--- src/rtl/ccd_pkg.sv ---
// Shared types and helpers for the linear-CCD line capture block.
// The line sequencer's state encoding, pixel-phase decode helpers and
// the width of the shared ROG/SETTLE/GAP cycle counter.
package ccd_pkg;

  typedef enum logic [2:0] {
    S_IDLE,
    S_ROG,
    S_SETTLE,
    S_LINE,
    S_GAP
  } state_t;

  // Wide enough for ROG_W, SETTLE and GAP_PIX*DIV in any sensible build.
  localparam int CYC_W = 16;

  // sh and adcclk are high for the first half of each pixel period.
  function automatic logic ph_first_half(input int ph, input int div);
    return ph < div / 2;
  endfunction

  // CDS reset-level sample sits just after the shift-clock rising edge.
  function automatic logic ph_cds_reset(input int ph);
    return ph == 1;
  endfunction

  // CDS video-level sample sits just after the shift-clock falling edge.
  function automatic logic ph_cds_video(input int ph, input int div);
    return ph == div / 2 + 1;
  endfunction

  // The ADC word is taken on the last phase of the pixel period.
  function automatic logic ph_capture(input int ph, input int div);
    return ph == div - 1;
  endfunction

endpackage

--- src/rtl/ccd_line_capture_if.sv ---
// Pixel stream port: valid/ready handshake with an end-of-line marker.
interface ccd_line_capture_if #(
  parameter int DATA_W = 12
);
  logic [DATA_W-1:0] data;
  logic              valid;
  logic              ready;
  logic              last;

  modport master (output data, valid, last, input ready);
  modport slave  (input data, valid, last, output ready);
endinterface

--- src/rtl/ccd_pix_phase.sv ---
// Pixel-period phase counter and CCD/CDS/ADC clock decode.
// All clock outputs are low whenever en is low; strobe marks the capture phase.
module ccd_pix_phase
  import ccd_pkg::*;
#(
  parameter int DIV = 4
) (
  input  logic clk,
  input  logic rst_n,
  input  logic en,
  output logic sh,
  output logic adcclk,
  output logic cdsclk1,
  output logic cdsclk2,
  output logic strobe
);

  localparam int PH_W = $clog2(DIV);
  localparam logic [PH_W-1:0] PH_LAST = PH_W'(DIV - 1);

  logic [PH_W-1:0] ph;

  // Phase counter: wraps every DIV cycles, parked at 0 while disabled.
  // NOTE: sequential state uses non-blocking assignments so every flop samples pre-edge values.
  always_ff @(posedge clk or negedge rst_n) begin
    if (!rst_n) begin
      ph <= '0;
    end else if (!en || ph == PH_LAST) begin
      ph <= '0;
    end else begin
      ph <= ph + 1'b1;
    end
  end

  // Clock decode straight from the phase register and the registered enable.
  always_comb begin
    sh      = en && ph_first_half(int'(ph), DIV);
    adcclk  = en && ph_first_half(int'(ph), DIV);
    cdsclk1 = en && ph_cds_reset(int'(ph));
    cdsclk2 = en && ph_cds_video(int'(ph), DIV);
    strobe  = en && ph_capture(int'(ph), DIV);
  end

endmodule

--- src/rtl/ccd_line_capture.sv ---
// Linear-CCD timing generator and parallel ADC capture.
// Sequences ROG -> SETTLE -> LINE -> GAP, drives the CCD/CDS/ADC clocks, and
// streams active pixels through a 1-deep holding register on a valid/ready port.
// Optional build macro CCD_DARK_CLAMP_EN: subtract the mean of the dummy
// pixels from every active pixel, clamped at zero.
module ccd_line_capture
  import ccd_pkg::*;
#(
  parameter int DATA_W    = 12,
  parameter int PIX_NUM   = 2048,
  parameter int DUMMY_NUM = 32,
  parameter int DIV       = 4,
  parameter int ROG_W     = 16,
  parameter int SETTLE    = 8,
  parameter int GAP_PIX   = 16,
  parameter int ADC_LAT   = 7
) (
  input  logic              clk,
  input  logic              rst_n,
  input  logic              start,
  input  logic [DATA_W-1:0] adc_data,
  output logic              rog,
  output logic              sh,
  output logic              cdsclk1,
  output logic              cdsclk2,
  output logic              adcclk,
  output logic              busy,
  output logic              overflow,
  ccd_line_capture_if.master pix
);

  // Pixel periods per line: dummies, actives, then ADC pipeline flush.
  localparam int T   = DUMMY_NUM + PIX_NUM + ADC_LAT;
  localparam int P_W = $clog2(T);

  localparam logic [P_W-1:0]   P_LAST      = P_W'(T - 1);
  localparam logic [CYC_W-1:0] ROG_LAST    = CYC_W'(ROG_W - 1);
  localparam logic [CYC_W-1:0] SETTLE_LAST = CYC_W'(SETTLE - 1);
  localparam logic [CYC_W-1:0] GAP_LAST    = CYC_W'(GAP_PIX * DIV - 1);
  localparam int               K_LAST      = DUMMY_NUM + PIX_NUM - 1;

  state_t           state;
  logic [CYC_W-1:0] cyc;
  logic [P_W-1:0]   p;
  logic             line_en;
  logic             strobe;

  assign line_en = (state == S_LINE);

  ccd_pix_phase #(
    .DIV (DIV)
  ) u_phase (
    .clk     (clk),
    .rst_n   (rst_n),
    .en      (line_en),
    .sh      (sh),
    .adcclk  (adcclk),
    .cdsclk1 (cdsclk1),
    .cdsclk2 (cdsclk2),
    .strobe  (strobe)
  );

  // Line sequencer with registered rog/busy; start only matters in IDLE and at end of GAP.
  always_ff @(posedge clk or negedge rst_n) begin
    if (!rst_n) begin
      state <= S_IDLE;
      cyc   <= '0;
      p     <= '0;
      rog   <= 1'b0;
      busy  <= 1'b0;
    end else begin
      case (state)
        S_IDLE: begin
          if (start) begin
            state <= S_ROG;
            cyc   <= '0;
            rog   <= 1'b1;
            busy  <= 1'b1;
          end
        end
        S_ROG: begin
          if (cyc == ROG_LAST) begin
            state <= S_SETTLE;
            cyc   <= '0;
            rog   <= 1'b0;
          end else begin
            cyc <= cyc + 1'b1;
          end
        end
        S_SETTLE: begin
          if (cyc == SETTLE_LAST) begin
            state <= S_LINE;
            cyc   <= '0;
            p     <= '0;
          end else begin
            cyc <= cyc + 1'b1;
          end
        end
        S_LINE: begin
          if (strobe) begin
            if (p == P_LAST) begin
              state <= S_GAP;
              p     <= '0;
            end else begin
              p <= p + 1'b1;
            end
          end
        end
        S_GAP: begin
          if (cyc == GAP_LAST) begin
            cyc <= '0;
            if (start) begin
              state <= S_ROG;
              rog   <= 1'b1;
            end else begin
              state <= S_IDLE;
              busy  <= 1'b0;
            end
          end else begin
            cyc <= cyc + 1'b1;
          end
        end
        default: begin
          state <= S_IDLE;
          rog   <= 1'b0;
          busy  <= 1'b0;
        end
      endcase
    end
  end

  // Pixel index of the word the ADC presents now; negative while the pipeline fills.
  int   k;
  logic cap_hit;

  // NOTE: every always_comb output gets a value on every path, so no latch is inferred.
  always_comb begin
    k       = int'(p) - ADC_LAT;
    cap_hit = line_en && strobe && (k >= 0);
  end

  logic              cap_pend;
  logic [DATA_W-1:0] cap_data;
  logic              cap_last;
  logic [DATA_W-1:0] out_data;

  // Capture stage: register the ADC word; only active pixels request the holding register.
  always_ff @(posedge clk or negedge rst_n) begin
    if (!rst_n) begin
      cap_pend <= 1'b0;
      cap_data <= '0;
      cap_last <= 1'b0;
    end else begin
      cap_pend <= cap_hit && (k >= DUMMY_NUM);
      if (cap_hit) begin
        cap_data <= adc_data;
        cap_last <= (k == K_LAST);
      end
    end
  end

`ifdef CCD_DARK_CLAMP_EN
  localparam int LOG_D = $clog2(DUMMY_NUM);
  localparam int SUM_W = DATA_W + LOG_D;

  logic [SUM_W-1:0]  dark_sum;
  logic [SUM_W-1:0]  sum_next;
  logic [DATA_W-1:0] dark_mean;

  assign sum_next = dark_sum + SUM_W'(adc_data);

  // Dark accumulator: cleared during ROG, mean latched with the last dummy pixel.
  always_ff @(posedge clk or negedge rst_n) begin
    if (!rst_n) begin
      dark_sum  <= '0;
      dark_mean <= '0;
    end else if (state == S_ROG) begin
      dark_sum <= '0;
    end else if (cap_hit && (k < DUMMY_NUM)) begin
      dark_sum <= sum_next;
      if (k == DUMMY_NUM - 1) begin
        dark_mean <= DATA_W'(sum_next >> LOG_D);
      end
    end
  end

  assign out_data = (cap_data > dark_mean) ? (cap_data - dark_mean) : '0;
`else
  assign out_data = cap_data;
`endif

  logic              hold_valid;
  logic [DATA_W-1:0] hold_data;
  logic              hold_last;
  logic              drain;

  assign drain = hold_valid && pix.ready;

  // Holding register: a write lands if empty or draining this cycle, otherwise it is dropped.
  always_ff @(posedge clk or negedge rst_n) begin
    if (!rst_n) begin
      hold_valid <= 1'b0;
      hold_data  <= '0;
      hold_last  <= 1'b0;
      overflow   <= 1'b0;
    end else begin
      overflow <= 1'b0;
      if (drain) begin
        hold_valid <= 1'b0;
      end
      if (cap_pend) begin
        if (!hold_valid || drain) begin
          hold_valid <= 1'b1;
          hold_data  <= out_data;
          hold_last  <= cap_last;
        end else begin
          overflow <= 1'b1;
        end
      end
    end
  end

  assign pix.valid = hold_valid;
  assign pix.data  = hold_data;
  assign pix.last  = hold_last;

endmodule

--- src/flat_wrapper.sv ---
// flat-port wrapper written by rule: the top's interface ports become plain ports
module ccd_line_capture_flat import ccd_pkg::*;
#(
  parameter int DATA_W    = 12,
  parameter int PIX_NUM   = 2048,
  parameter int DUMMY_NUM = 32,
  parameter int DIV       = 4,
  parameter int ROG_W     = 16,
  parameter int SETTLE    = 8,
  parameter int GAP_PIX   = 16,
  parameter int ADC_LAT   = 7
)
  (clk, rst_n, start, adc_data, rog, sh, cdsclk1, cdsclk2, adcclk, busy, overflow, pix_data, pix_valid, pix_last, pix_ready);
  ccd_line_capture_if #(.DATA_W(DATA_W)) pix_i ();
  input  logic clk;
  input  logic rst_n;
  input  logic start;
  input  logic [DATA_W-1:0] adc_data;
  output logic rog;
  output logic sh;
  output logic cdsclk1;
  output logic cdsclk2;
  output logic adcclk;
  output logic busy;
  output logic overflow;
  output wire logic [$bits(pix_i.data)-1:0] pix_data;
  output wire logic [$bits(pix_i.valid)-1:0] pix_valid;
  output wire logic [$bits(pix_i.last)-1:0] pix_last;
  input wire logic [$bits(pix_i.ready)-1:0] pix_ready;
  assign pix_data = pix_i.data;
  assign pix_valid = pix_i.valid;
  assign pix_last = pix_i.last;
  assign pix_i.ready = pix_ready;
  ccd_line_capture #(.DATA_W(DATA_W), .PIX_NUM(PIX_NUM), .DUMMY_NUM(DUMMY_NUM), .DIV(DIV), .ROG_W(ROG_W), .SETTLE(SETTLE), .GAP_PIX(GAP_PIX), .ADC_LAT(ADC_LAT)) u_core (.clk(clk), .rst_n(rst_n), .start(start), .adc_data(adc_data), .rog(rog), .sh(sh), .cdsclk1(cdsclk1), .cdsclk2(cdsclk2), .adcclk(adcclk), .busy(busy), .overflow(overflow), .pix(pix_i));
endmodule
--- config.mk ---
export PLATFORM = ihp-sg13g2
export DESIGN_NAME = ccd_line_capture_flat
export DESIGN_NICKNAME = d
export VERILOG_FILES = /design/src/rtl/ccd_pkg.sv /design/src/rtl/ccd_line_capture_if.sv /design/src/rtl/ccd_pix_phase.sv /design/src/rtl/ccd_line_capture.sv /design/src/flat_wrapper.sv
export SDC_FILE = /design/constraint.sdc
export NUM_CORES = 1
export LEC_CHECK = 0
export BUFFER_PORTS_ARGS = -buffer_cell sg13g2_buf_2
export CORE_MARGIN = 24
export CORE_UTILIZATION = 40
export CTS_CLUSTER_DIAMETER = 80
export CTS_CLUSTER_SIZE = 7
export DETAILED_ROUTE_END_ITERATION = 16
export GPL_ROUTABILITY_DRIVEN = 1
export HOLD_SLACK_MARGIN = 0.1
export PLACE_DENSITY = 0.7
export SETUP_SLACK_MARGIN = 0.02
export SLEW_MARGIN = 15
export SYNTH_ARGS = -nofsm -noshare
export SYNTH_HDL_FRONTEND = slang
export SYNTH_HIERARCHICAL = 1
export SYNTH_SLANG_ARGS = --single-unit
--- constraint.sdc ---
create_clock -name clk -period 1.38 [get_ports clk]
set_clock_uncertainty 0.05 [all_clocks]
set_input_delay 0.414 -clock clk [delete_from_list [all_inputs] [get_ports clk]]
set_output_delay 0.414 -clock clk [all_outputs]
set_load 0.05 [all_outputs]
==> run_summary.xml, run 1 <==
<?xml version="1.0" encoding="UTF-8"?>
<metrics>
  <group name="layout">
    <metric name="final_net_count" unit="">461</metric>
    <metric name="area_growth" unit="%">27.52</metric>
    <metric name="final_common_cell" unit="">sg13g2_dfrbpq_1</metric>
    <metric name="layout_common_cells" unit="">63 x sg13g2_dfrbpq_1, 62 x sg13g2_buf_1, 43 x sg13g2_buf_2</metric>
    <metric name="antenna_cells_inserted" unit="">0</metric>
    <metric name="fillers" unit="">778</metric>
    <metric name="final_layout_size_suffix_gt1_share" unit="%">25.06</metric>
  </group>
  <group name="outcome">
    <metric name="outcome" unit="">complete, but fails checks</metric>
    <metric name="violations" unit="">fanout limit, setup timing</metric>
  </group>
  <group name="power_and_ir_drop">
    <metric name="power.sequential.fraction" unit="%">50.6</metric>
    <metric name="cellLeakagePower" unit="nW">469.7</metric>
    <metric name="power_frac_comb" unit="%">25.0</metric>
    <metric name="vdd_drop_max" unit="mV">12.23</metric>
    <metric name="p_int" unit="mW">4.291</metric>
    <metric name="power_frac_clock" unit="%">24.4</metric>
    <metric name="p_switching" unit="mW">1.331</metric>
    <metric name="power_per_cell_area" unit="mW/mm^2">757.4</metric>
    <metric name="swShare" unit="%">23.67</metric>
  </group>
  <group name="placement">
    <metric name="detailedPlace.worstSlack" unit="ns">-0.07676</metric>
    <metric name="dp.final_hpwl" unit="um">8387</metric>
    <metric name="io_buffer_count" unit="">36</metric>
    <metric name="finalWeightedCongestion" unit="">0.5381</metric>
  </group>
  <group name="synth">
    <metric name="synth.lib_cells_used.distinct" unit="">33</metric>
    <metric name="syn_nets" unit="">335</metric>
    <metric name="synth_cells" unit="">319</metric>
    <metric name="postSynthRegisterBits" unit="">64</metric>
    <metric name="synth.avg_cell_area" unit="um^2">18.25</metric>
    <metric name="postSynth.topFlopCell" unit="">sg13g2_dfrbpq_1</metric>
    <metric name="post_syn_area" unit="mm^2">0.005821</metric>
    <metric name="synth_sequential_area_ratio" unit="%">53.87</metric>
    <metric name="yosys_warnings" unit="">5</metric>
  </group>
  <group name="drt">
    <metric name="metal2_length" unit="um">5691</metric>
    <metric name="vias" unit="">2733</metric>
    <metric name="first_pass_iteration_count_of_the_detailed_router" unit="">4</metric>
    <metric name="avgRoutedWirePerCell" unit="um">25.31</metric>
    <metric name="detailroute.wirelength.metal4" unit="um">249</metric>
    <metric name="post_route_drc" unit="">0</metric>
    <metric name="detailedRoute.firstIterationViolations" unit="">191</metric>
    <metric name="routed_wirelength" unit="um">11210</metric>
    <metric name="ant_nets" unit="">0</metric>
    <metric name="vias_per_cell" unit="">6.169</metric>
    <metric name="metal3_wirelength" unit="um">5270</metric>
  </group>
  <group name="cts">
    <metric name="cts-buffers-inserted" unit="">17</metric>
    <metric name="cts.sinks" unit="">64</metric>
    <metric name="worst_setup_hold_path_clk_slew" unit="ns">0.03</metric>
    <metric name="tritoncts" unit="">done</metric>
    <metric name="clock_path_buffers" unit="">2</metric>
    <metric name="cts.htree.levels" unit="">4</metric>
    <metric name="clockRootBuffer" unit="">sg13g2_buf_4</metric>
    <metric name="worstSkewPairLatency" unit="ns">0.33</metric>
  </group>
  <group name="timing">
    <metric name="max_freq" unit="GHz">0.6576</metric>
    <metric name="finalSetupViolCount" unit="">11</metric>
    <metric name="layout_setup_ws" unit="ns">-0.1407</metric>
    <metric name="totalNegativeSetupSlack" unit="ns">-0.7229</metric>
    <metric name="timing.final.max_slew_violations" unit="">0</metric>
    <metric name="grt_setup_unrepaired" unit="">true</metric>
    <metric name="worst-slew-pin-transition" unit="ns">0.2636</metric>
    <metric name="maxSlewHeadroom" unit="%">89.49</metric>
    <metric name="final_hold_viol_count" unit="">0</metric>
    <metric name="drv_fanout" unit="">1</metric>
    <metric name="finalCritPeriodShare" unit="%">110.2</metric>
    <metric name="period_minus_slack" unit="ns">1.521</metric>
  </group>
  <group name="global_routing">
    <metric name="globalRouteOverflowTotal" unit="">0</metric>
    <metric name="globalRoutemetal4Util" unit="%">0</metric>
    <metric name="grt_max_degree" unit="">17</metric>
    <metric name="grt_util_metal3" unit="%">9.203</metric>
    <metric name="grt_pass1_wl" unit="um">17580</metric>
    <metric name="first_global_vias" unit="">2775</metric>
    <metric name="grt.metal2_usage" unit="%">12.72</metric>
    <metric name="antenna_found_initial" unit="">0</metric>
    <metric name="overall_fraction_of_global_route_tracks_in_use" unit="%">5.390</metric>
    <metric name="grt.busiest_layer" unit="">Metal2</metric>
  </group>
  <group name="worst_setup_path">
    <metric name="worst-endpoint-required" unit="ns">0.92</metric>
    <metric name="worst_case_register_to_register_setup_slack" unit="ns">-0.06</metric>
    <metric name="worstPathArrival" unit="ns">1.06</metric>
    <metric name="critPathKind" unit="">reg -&gt; out</metric>
    <metric name="critical_path_peak_fanout" unit="">3</metric>
    <metric name="critical_path.startpoint_type" unit="">register</metric>
    <metric name="cp-end-kind" unit="">output pin</metric>
  </group>
  <group name="run">
    <metric name="max-cap-violations" unit="">0</metric>
  </group>
  <group name="die">
    <metric name="floorplan.tapcells" unit="">0</metric>
    <metric name="placement_rows" unit="">31</metric>
    <metric name="start_util" unit="%">41.23</metric>
    <metric name="pin_count" unit="">37</metric>
    <metric name="die-height" unit="um">168.6</metric>
    <metric name="die_width" unit="um">168.6</metric>
    <metric name="fp.coreArea" unit="mm^2">0.01412</metric>
    <metric name="dieArea" unit="mm^2">0.02844</metric>
  </group>
  <group name="min_path">
    <metric name="worst_hold_path_type" unit="">in -&gt; reg</metric>
  </group>
</metrics>
-- critical path, cell delays in order (launching register included) --
cell	delay, ns
sg13g2_dfrbpq_1	0.18
sg13g2_nor2b_2	0.11
sg13g2_and2_2	0.12
sg13g2_nor2b_2	0.11
sg13g2_buf_2	0.11
sg13g2_buf_8	0.10
-- per-layer routing --
layer   share of wire, %  vias up
Metal5                 0        -
Metal4               2.2        0
Metal3                47       50
Metal2                51     1269
Metal1                 -     1414
-- area by class of cell --
cell class                      count  area, um^2  share of cell area (%)
Clock buffer                       17       391.9                   5.280
Multi-Input combinational cell    229        2598                   35.00
Inverter                           12       65.32                  0.8800
Sequential cell                    64        3137                   42.26
Timing Repair Buffer              121        1230                   16.57
-- worst paths after layout --
path	start	endpoint	cells after the start
max in group asynchronous	rst_n	u_core/p[1]	3
worst max-delay path	u_core/state[0]	adcclk	5
worst min-delay path	adc_data[0]	u_core/cap_data[0]	2
worst min register to register	u_core/cap_pend	u_core/overflow	2
worst max register to register	u_core/state[0]	u_core/p[10]	11
min in group asynchronous	rst_n	u_core/pix.data[6]	1
-- cell usage after synthesis, types with 5 or more instances --
cell             count  area, um^2
sg13g2_buf_1         5       36.29
sg13g2_inv_1        12       65.32
sg13g2_dfrbpq_1     64        3135
sg13g2_nor4_1        9       97.98
sg13g2_buf_4         5       72.58
sg13g2_nand2_1      21       152.4
sg13g2_mux2_1       28       508.0
sg13g2_nor2b_1      12       108.9
sg13g2_nand2b_1     11       99.79
sg13g2_or2_1         5       45.36
sg13g2_nor3_1        8       72.58
sg13g2_o21ai_1      16       145.2
sg13g2_and2_1       10       90.72
sg13g2_and3_1        5       63.50
sg13g2_xor2_1        8       116.1
sg13g2_a21o_1        7       88.91
sg13g2_nor2_1       27       196.0
sg13g2_nand4_1       6       65.32
sg13g2_nand3_1      15       136.1
sg13g2_a21oi_1      23       208.7
-- registers in the layout, summed over array words and instances, names as in the netlist, 2 cells and up --
| name | cells |
|---|---|
| u_core/cap_data | 12 |
| u_core/cyc | 16 |
| u_core/p | 12 |
| u_core/pix.data | 12 |
| u_core/state | 3 |
| u_core/u_phase/ph | 2 |
-- kinds of logic after synthesis --
group | synth area share, %
flops | 53.87
buf+inv | 4.115
compound gates | 9.100
xor+xnor | 2.244
mux | 8.728
simple gates | 21.95
-- metrics by stage --
stage | hold slack [ns] | cells | cell area, um^2 | util (%) | total power [mW]
after detailed placement | 0.2236 | 409 | 6601 | 46.75 | 3.987
final | 0.2266 | 443 | 7423 | 52.58 | 5.622
after CTS | 0.2168 | 432 | 7172 | 50.80 | 5.500
after global routing | 0.2019 | 443 | 7423 | 52.58 | 5.852
after global placement | 0.2230 | 409 | 6601 | 46.75 | 3.963
after floorplan | 0.2095 | 319 | 5919 | - | 3.714
-- power groups by stage --
stage | combinational, mW | clock, mW | sequential [mW]
final | 1.40 | 1.37 | 2.85
after global routing | 1.51 | 1.48 | 2.86
after global placement | 1.10 | 0 | 2.86
after detailed placement | 1.12 | 0 | 2.87
after floorplan | 0.823 | 0 | 2.89
after CTS | 1.26 | 1.40 | 2.84
-- what timing repair did --
item	CTS	global route
hold endpoints to repair	0	0
pin swaps	7	16
setup endpoints to repair	14	43
resized for setup	23	28
setup buffers	6	13
hold buffers	0	0
Power figures use the tool's default switching activity.
==> run 2: changes to the inputs <==
- CTS_CLUSTER_DIAMETER: 80 -> default
- SETUP_SLACK_MARGIN: 0.02 -> 0.5
==> run 2 against run 1 <==
  * The flow still finishes with violations (fanout limit, setup timing)
  * Largest cell class unchanged
  * Flip-flop and latch count unchanged
  * Clock power rose by 13%
  * Non-clock buffer count grew 56
==> run_summary.xml, run 2 (same netlist as run 1, synthesis figures left out) <==
<?xml version="1.0" encoding="UTF-8"?>
<metrics>
  <group name="layout">
    <metric name="layout.area.seq" unit="mm^2">0.003177</metric>
    <metric name="final_layout_size_suffix_gt1_share" unit="%">34.63</metric>
    <metric name="antenna_cells_inserted" unit="">0</metric>
    <metric name="layout_common_cells" unit="">107 x sg13g2_buf_1, 54 x sg13g2_buf_8, 41 x sg13g2_buf_2, 41 x sg13g2_dfrbpq_1, 28 x sg13g2_mux2_1</metric>
    <metric name="top_register" unit="">u_core/cyc</metric>
    <metric name="final_net_count" unit="">517</metric>
    <metric name="fillers" unit="">688</metric>
    <metric name="largest_register_ff_count" unit="">16</metric>
    <metric name="multi_input_comb_area" unit="mm^2">0.002689</metric>
    <metric name="stdcell_count" unit="">514</metric>
    <metric name="final_common_cell" unit="">sg13g2_buf_1</metric>
    <metric name="area_growth" unit="%">46.32</metric>
  </group>
  <group name="drt">
    <metric name="ant_nets" unit="">0</metric>
    <metric name="detailedRoute.firstIterationViolations" unit="">213</metric>
    <metric name="metal2_length" unit="um">7041</metric>
    <metric name="first_pass_iteration_count_of_the_detailed_router" unit="">4</metric>
    <metric name="avgRoutedWirePerCell" unit="um">25.14</metric>
    <metric name="vias_per_cell" unit="">5.965</metric>
    <metric name="vias" unit="">3066</metric>
    <metric name="post_route_drc" unit="">0</metric>
    <metric name="routed_wirelength" unit="um">12920</metric>
    <metric name="metal3_wirelength" unit="um">5363</metric>
    <metric name="detailroute.wirelength.metal4" unit="um">519</metric>
  </group>
  <group name="global_routing">
    <metric name="antenna_found_initial" unit="">0</metric>
    <metric name="overall_fraction_of_global_route_tracks_in_use" unit="%">5.988</metric>
    <metric name="grt_max_degree" unit="">17</metric>
    <metric name="globalRouteOverflowTotal" unit="">0</metric>
    <metric name="grt_pass1_wl" unit="um">19430</metric>
    <metric name="first_global_vias" unit="">3061</metric>
  </group>
  <group name="die">
    <metric name="fp.coreArea" unit="mm^2">0.01412</metric>
    <metric name="floorplan.tapcells" unit="">0</metric>
    <metric name="pin_count" unit="">37</metric>
    <metric name="die_width" unit="um">168.6</metric>
    <metric name="placement_rows" unit="">31</metric>
    <metric name="dieArea" unit="mm^2">0.02844</metric>
    <metric name="start_util" unit="%">41.23</metric>
    <metric name="die-height" unit="um">168.6</metric>
  </group>
  <group name="timing">
    <metric name="timing.final.max_slew_violations" unit="">0</metric>
    <metric name="grt_setup_unrepaired" unit="">true</metric>
    <metric name="finalCritPeriodShare" unit="%">117.7</metric>
    <metric name="drv_fanout" unit="">1</metric>
    <metric name="layout_setup_ws" unit="ns">-0.2437</metric>
    <metric name="maxSlewHeadroom" unit="%">90.05</metric>
    <metric name="finalSetupViolCount" unit="">31</metric>
    <metric name="final_hold_viol_count" unit="">0</metric>
    <metric name="max_freq" unit="GHz">0.6159</metric>
    <metric name="period_minus_slack" unit="ns">1.624</metric>
    <metric name="worst-slew-pin-transition" unit="ns">0.2496</metric>
  </group>
  <group name="worst_setup_path">
    <metric name="critical_path.startpoint_type" unit="">register</metric>
    <metric name="crit_path_cell_trace" unit="">nor2b_2 &gt; and2_1 &gt; buf_2 &gt; nor2b_2 &gt; and2_2 &gt; buf_8</metric>
    <metric name="critical_path_peak_fanout" unit="">3</metric>
    <metric name="crit_start" unit="">u_core/state[0]</metric>
    <metric name="regToRegStartpoint" unit="">u_core/state[0]</metric>
    <metric name="timing.critical_path.slowest_cell_delay" unit="ns">0.19</metric>
    <metric name="critPathKind" unit="">reg -&gt; out</metric>
    <metric name="worst_path_max_delay_cell" unit="">sg13g2_dfrbpq_1</metric>
    <metric name="r2r.worst_path.cells" unit="">12</metric>
    <metric name="critical_path.most_common_cell" unit="">sg13g2_nor2b_2</metric>
    <metric name="crit_path_end" unit="">cdsclk1</metric>
    <metric name="timing.rr.end" unit="">u_core/p[11]</metric>
    <metric name="worstPathArrival" unit="ns">1.16</metric>
    <metric name="worst-endpoint-required" unit="ns">0.92</metric>
    <metric name="cp-end-kind" unit="">output pin</metric>
    <metric name="worst_case_register_to_register_setup_slack" unit="ns">-0.16</metric>
  </group>
  <group name="cts">
    <metric name="clockRootBuffer" unit="">sg13g2_buf_4</metric>
    <metric name="clock_path_buffers" unit="">2</metric>
    <metric name="tritoncts" unit="">done</metric>
    <metric name="cts-buffers-inserted" unit="">17</metric>
    <metric name="worst_setup_hold_path_clk_slew" unit="ns">0.03</metric>
    <metric name="cts.htree.levels" unit="">4</metric>
    <metric name="cts.sinks" unit="">64</metric>
    <metric name="worstSkewPairLatency" unit="ns">0.33</metric>
    <metric name="cts_hold_buf" unit="">0</metric>
  </group>
  <group name="outcome">
    <metric name="outcome" unit="">complete, but fails checks</metric>
    <metric name="violations" unit="">fanout limit, setup timing</metric>
  </group>
  <group name="placement">
    <metric name="finalWeightedCongestion" unit="">0.5284</metric>
    <metric name="place_inst" unit="">418</metric>
    <metric name="io_buffer_count" unit="">36</metric>
    <metric name="dp.final_hpwl" unit="um">8562</metric>
  </group>
  <group name="run">
    <metric name="max-cap-violations" unit="">0</metric>
  </group>
  <group name="power_and_ir_drop">
    <metric name="vdd_drop_max" unit="mV">11.13</metric>
    <metric name="cellLeakagePower" unit="nW">429.7</metric>
    <metric name="power_per_cell_area" unit="mW/mm^2">724.3</metric>
    <metric name="totalPowerFinal" unit="mW">6.169</metric>
  </group>
  <group name="min_path">
    <metric name="worst_hold_path_type" unit="">in -&gt; reg</metric>
  </group>
</metrics>
-- run 2: cell types whose count changed in the layout (fill, tap and decap cells not counted), moves of 5 or more --
| cell | delta |
|---|---|
| sg13g2_dfrbpq_1 | -22 |
| sg13g2_buf_1 | +45 |
| sg13g2_nand2_1 | -5 |
| sg13g2_nand2_2 | +5 |
| sg13g2_a21oi_2 | +8 |
| sg13g2_buf_8 | +24 |
| sg13g2_dfrbpq_2 | +22 |
| sg13g2_a21oi_1 | -8 |
-- run 2: power breakdown --
part / total, mW / switching, mW / internal [mW]
Combinational: 1.74 / 0.842 / 0.900
Clock: 1.55 / 0.553 / 0.994
Sequential: 2.88 / 0.116 / 2.76
-- run 2: cell type report --
type | count | share of cell area (%)
sequential | 64 | 37.30
multi-input combinational | 229 | 31.57
timing repair buffer | 177 | 24.48
clock buffer | 32 | 5.880
inverter | 12 | 0.7669
-- run 2: how the worst min path moves through the flow --
| stage | cells after the start | from | end | slack [ns] |
|---|---|---|---|---|
| floorplan | 1 | u_core/u_phase/ph[0] | u_core/u_phase/ph[0] | 0.21 |
| global placement | 1 | u_core/u_phase/ph[0] | u_core/u_phase/ph[0] | 0.23 |
| detailed placement | 2 | u_core/rog | u_core/rog | 0.23 |
| CTS | 2 | adc_data[1] | u_core/cap_data[1] | 0.20 |
| global route | 2 | adc_data[0] | u_core/cap_data[0] | 0.19 |
| finish | 2 | adc_data[1] | u_core/cap_data[1] | 0.22 |
-- run 2: routing by layer --
| metal | vias to the layer above | GRT usage, % | part of all wire, % |
|---|---|---|---|
| Metal1 | 1551 | - | - |
| Metal2 | 1407 | 15.16 | 54 |
| Metal3 | 108 | 9.350 | 41 |
| Metal4 | 0 | 0.09455 | 4.0 |
| Metal5 | - | 0 | 0 |
-- run 2: per-stage QoR --
| stage | area (um^2) | hold WS, ns | utilization [%] | TNS [ns] | setup slack [ns] |
|---|---|---|---|---|---|
| global route | 8517 | 0.1912 | 60.33 | -6.143 | -0.3195 |
| floorplan | 5998 | 0.2095 | - | -3.560 | -0.2127 |
| global placement | 6746 | 0.2259 | 47.78 | 0 | 0.02200 |
| detailed placement | 6746 | 0.2334 | 47.78 | -0.1666 | -0.03983 |
| finish | 8517 | 0.2180 | 60.33 | -3.602 | -0.2437 |
| CTS | 8219 | 0.2018 | 58.22 | -0.7625 | -0.1934 |
-- run 2: worst max-delay path, delay by kind of cell (launching register included) --
family | cells | cell delay [ns]
AND/OR/NAND/NOR | 4 | 0.47
flip-flops | 1 | 0.19
buffers and inverters | 2 | 0.18
-- run 2: timing repair --
item | CTS | global route
setup endpoints to repair | 68 | 82
pin swaps | 28 | 24
setup buffers | 49 | 15
resized for setup | 115 | 28
==> run 3: changes to the inputs <==
- PLACE_DENSITY: 0.7 -> 0.67
- clock period: 1.38 -> 1.75 ns (I/O delays scaled with it)
==> run 3 against run 2 <==
  * The run ends with fanout limit unresolved
  * First-iteration DRC count decreased by 39%
  * Count of clock-buffer cells in the layout fell by 15
  * Cell count decreased by 17%
  * Largest power group unchanged
  * Clock power decreased by 30%
==> run_summary.xml, run 3 (same netlist as run 1, synthesis figures left out) <==
<?xml version="1.0" encoding="UTF-8"?>
<metrics>
  <group name="worst_setup_path">
    <metric name="worst_path_max_delay_cell" unit="">sg13g2_dfrbpq_2</metric>
    <metric name="worstPathArrival" unit="ns">1.08</metric>
    <metric name="cp-end-kind" unit="">output pin</metric>
    <metric name="crit_path_cell_trace" unit="">nor2b_2 &gt; and2_2 &gt; nor2b_2 &gt; and2_2 &gt; buf_8</metric>
    <metric name="critical_path.top_delay_family" unit="">simple AND/OR/NAND/NOR gates</metric>
    <metric name="critical_path_peak_fanout" unit="">2</metric>
    <metric name="worst-endpoint-required" unit="ns">1.17</metric>
    <metric name="timing.critical_path.slowest_cell_delay" unit="ns">0.19</metric>
    <metric name="buf_inv_stages_crit_path" unit="">1</metric>
    <metric name="critical_path.startpoint_type" unit="">register</metric>
    <metric name="critPathKind" unit="">reg -&gt; out</metric>
  </group>
  <group name="layout">
    <metric name="fillers" unit="">745</metric>
    <metric name="final_net_count" unit="">446</metric>
    <metric name="final_area" unit="mm^2">0.007675</metric>
    <metric name="area_growth" unit="%">31.86</metric>
    <metric name="top_register" unit="">u_core/cyc</metric>
    <metric name="fin_util" unit="%">54.36</metric>
    <metric name="largest_register_ff_count" unit="">16</metric>
    <metric name="final_layout_size_suffix_gt1_share" unit="%">33.41</metric>
    <metric name="layout.area.seq" unit="mm^2">0.003175</metric>
    <metric name="antenna_cells_inserted" unit="">0</metric>
    <metric name="stdcell_count" unit="">428</metric>
    <metric name="multi_input_comb_area" unit="mm^2">0.002644</metric>
    <metric name="final_common_cell" unit="">sg13g2_buf_8</metric>
    <metric name="layout_common_cells" unit="">49 x sg13g2_buf_8, 46 x sg13g2_buf_1, 42 x sg13g2_dfrbpq_1</metric>
  </group>
  <group name="timing">
    <metric name="timing.final.max_slew_violations" unit="">0</metric>
    <metric name="totalNegativeSetupSlack" unit="ns">0</metric>
    <metric name="final_hold_viol_count" unit="">0</metric>
    <metric name="finalSetupViolCount" unit="">0</metric>
    <metric name="finalCritPeriodShare" unit="%">94.46</metric>
    <metric name="layout_setup_ws" unit="ns">0.09693</metric>
    <metric name="maxSlewHeadroom" unit="%">90.21</metric>
    <metric name="grt_setup_unrepaired" unit="">true</metric>
    <metric name="period_minus_slack" unit="ns">1.653</metric>
    <metric name="drv_fanout" unit="">1</metric>
    <metric name="max_freq" unit="GHz">0.6049</metric>
    <metric name="worst-slew-pin-transition" unit="ns">0.2455</metric>
  </group>
  <group name="drt">
    <metric name="ant_nets" unit="">0</metric>
    <metric name="routed_wirelength" unit="um">11190</metric>
    <metric name="vias_per_cell" unit="">6.369</metric>
    <metric name="first_pass_iteration_count_of_the_detailed_router" unit="">4</metric>
    <metric name="avgRoutedWirePerCell" unit="um">26.14</metric>
    <metric name="vias" unit="">2726</metric>
    <metric name="detailedRoute.firstIterationViolations" unit="">129</metric>
    <metric name="post_route_drc" unit="">0</metric>
  </group>
  <group name="outcome">
    <metric name="violations" unit="">fanout limit</metric>
    <metric name="outcome" unit="">complete, but fails checks</metric>
  </group>
  <group name="placement">
    <metric name="detailedPlace.worstSlack" unit="ns">0.1494</metric>
    <metric name="placed_area" unit="mm^2">0.006256</metric>
    <metric name="io_buffer_count" unit="">36</metric>
    <metric name="dp.final_hpwl" unit="um">7828</metric>
    <metric name="place_inst" unit="">371</metric>
    <metric name="finalWeightedCongestion" unit="">0.5371</metric>
  </group>
  <group name="die">
    <metric name="floorplan.tapcells" unit="">0</metric>
    <metric name="placement_rows" unit="">31</metric>
    <metric name="start_util" unit="%">41.23</metric>
    <metric name="dieArea" unit="mm^2">0.02844</metric>
    <metric name="pin_count" unit="">37</metric>
    <metric name="die_width" unit="um">168.6</metric>
    <metric name="fp.coreArea" unit="mm^2">0.01412</metric>
    <metric name="die-height" unit="um">168.6</metric>
  </group>
  <group name="global_routing">
    <metric name="grt_max_degree" unit="">17</metric>
    <metric name="overall_fraction_of_global_route_tracks_in_use" unit="%">5.283</metric>
    <metric name="globalRouteOverflowTotal" unit="">0</metric>
    <metric name="first_global_vias" unit="">2745</metric>
    <metric name="antenna_found_initial" unit="">0</metric>
    <metric name="grt_pass1_wl" unit="um">17040</metric>
  </group>
  <group name="cts">
    <metric name="worst_setup_hold_path_clk_slew" unit="ns">0.03</metric>
    <metric name="tritoncts" unit="">done</metric>
    <metric name="cts.sinks" unit="">64</metric>
    <metric name="cts.htree.levels" unit="">4</metric>
    <metric name="clock_path_buffers" unit="">2</metric>
    <metric name="cts-buffers-inserted" unit="">17</metric>
    <metric name="worstSkewPairLatency" unit="ns">0.33</metric>
    <metric name="clockRootBuffer" unit="">sg13g2_buf_4</metric>
    <metric name="cts_hold_buf" unit="">0</metric>
  </group>
  <group name="power_and_ir_drop">
    <metric name="vdd_drop_max" unit="mV">6.021</metric>
    <metric name="cellLeakagePower" unit="nW">469.6</metric>
    <metric name="power_per_cell_area" unit="mW/mm^2">585.1</metric>
  </group>
  <group name="min_path">
    <metric name="worst_hold_path_type" unit="">reg -&gt; reg</metric>
  </group>
  <group name="run">
    <metric name="max-cap-violations" unit="">0</metric>
  </group>
</metrics>
-- run 3: cell types whose count changed in the layout (fill, tap and decap cells not counted), moves of 4 or more --
| cell | delta |
|---|---|
| sg13g2_nor2_2 | -4 |
| sg13g2_buf_2 | -16 |
| sg13g2_buf_8 | -5 |
| sg13g2_buf_1 | -61 |
| sg13g2_a21oi_2 | -6 |
| sg13g2_nor2_1 | +4 |
| sg13g2_a21oi_1 | +6 |
-- run 3: stage by stage --
stage / hold WS, ns / total power, mW
6_report: 0.2328 / 4.491
5_1_grt: 0.2533 / 4.686
4_1_cts: 0.2342 / 4.313
3_5_place_dp: 0.2244 / 3.059
3_3_place_gp: 0.2188 / 3.054
2_1_floorplan: 0.2098 / 2.908
-- run 3: power breakdown --
part | total (mW) | internal, mW | switching [mW]
clock network | 1.08 | 0.687 | 0.396
logic | 1.14 | 0.575 | 0.562
registers | 2.27 | 2.18 | 0.0882
-- run 3: what timing repair did --
item	CTS	global route
pin swaps	15	15
setup buffers	21	19
hold endpoints to repair	0	0
resized for setup	59	63
endpoints found under the setup margin	64	67
-- run 3: routing by layer --
metal | vias to the layer above | global-route usage [%] | routed length (um)
Metal2 | 1266 | 12.13 | 5517
Metal3 | 66 | 9.276 | 5317
Metal4 | 0 | 0 | 354
Metal1 | 1394 | - | -
Metal5 | - | 0 | 0
-- run 3: path summary, 6_finish.rpt --
kind	from	endpoint	slack, ns	depth (start not counted)
min	u_core/cap_pend	u_core/overflow	0.23	2
max reg2reg	u_core/state[0]	u_core/p[2]	0.22	11
max in group asynchronous	rst_n	u_core/state[1]	0.84	3
max	u_core/state[0]	cdsclk1	0.1	5
min reg2reg	u_core/cap_pend	u_core/overflow	0.23	2
min in group asynchronous	rst_n	u_core/cyc[6]	0.37	1
-- run 3: cell type report --
cell class | instances | share of cell area, %
multi-input cells | 229 | 34.44
flip-flops and latches | 64 | 41.37
inverters | 12 | 0.8511
clock buffers | 17 | 5.106
repair buffers | 106 | 18.23
-- run 3: tightest hold or removal path, delay by kind of cell (launching register included) --
| family | cells | cell delay [ns] |
|---|---|---|
| flops | 1 | 0.17 |
| simple gates | 1 | 0.03 |
| buf+inv | 1 | 0.04 |
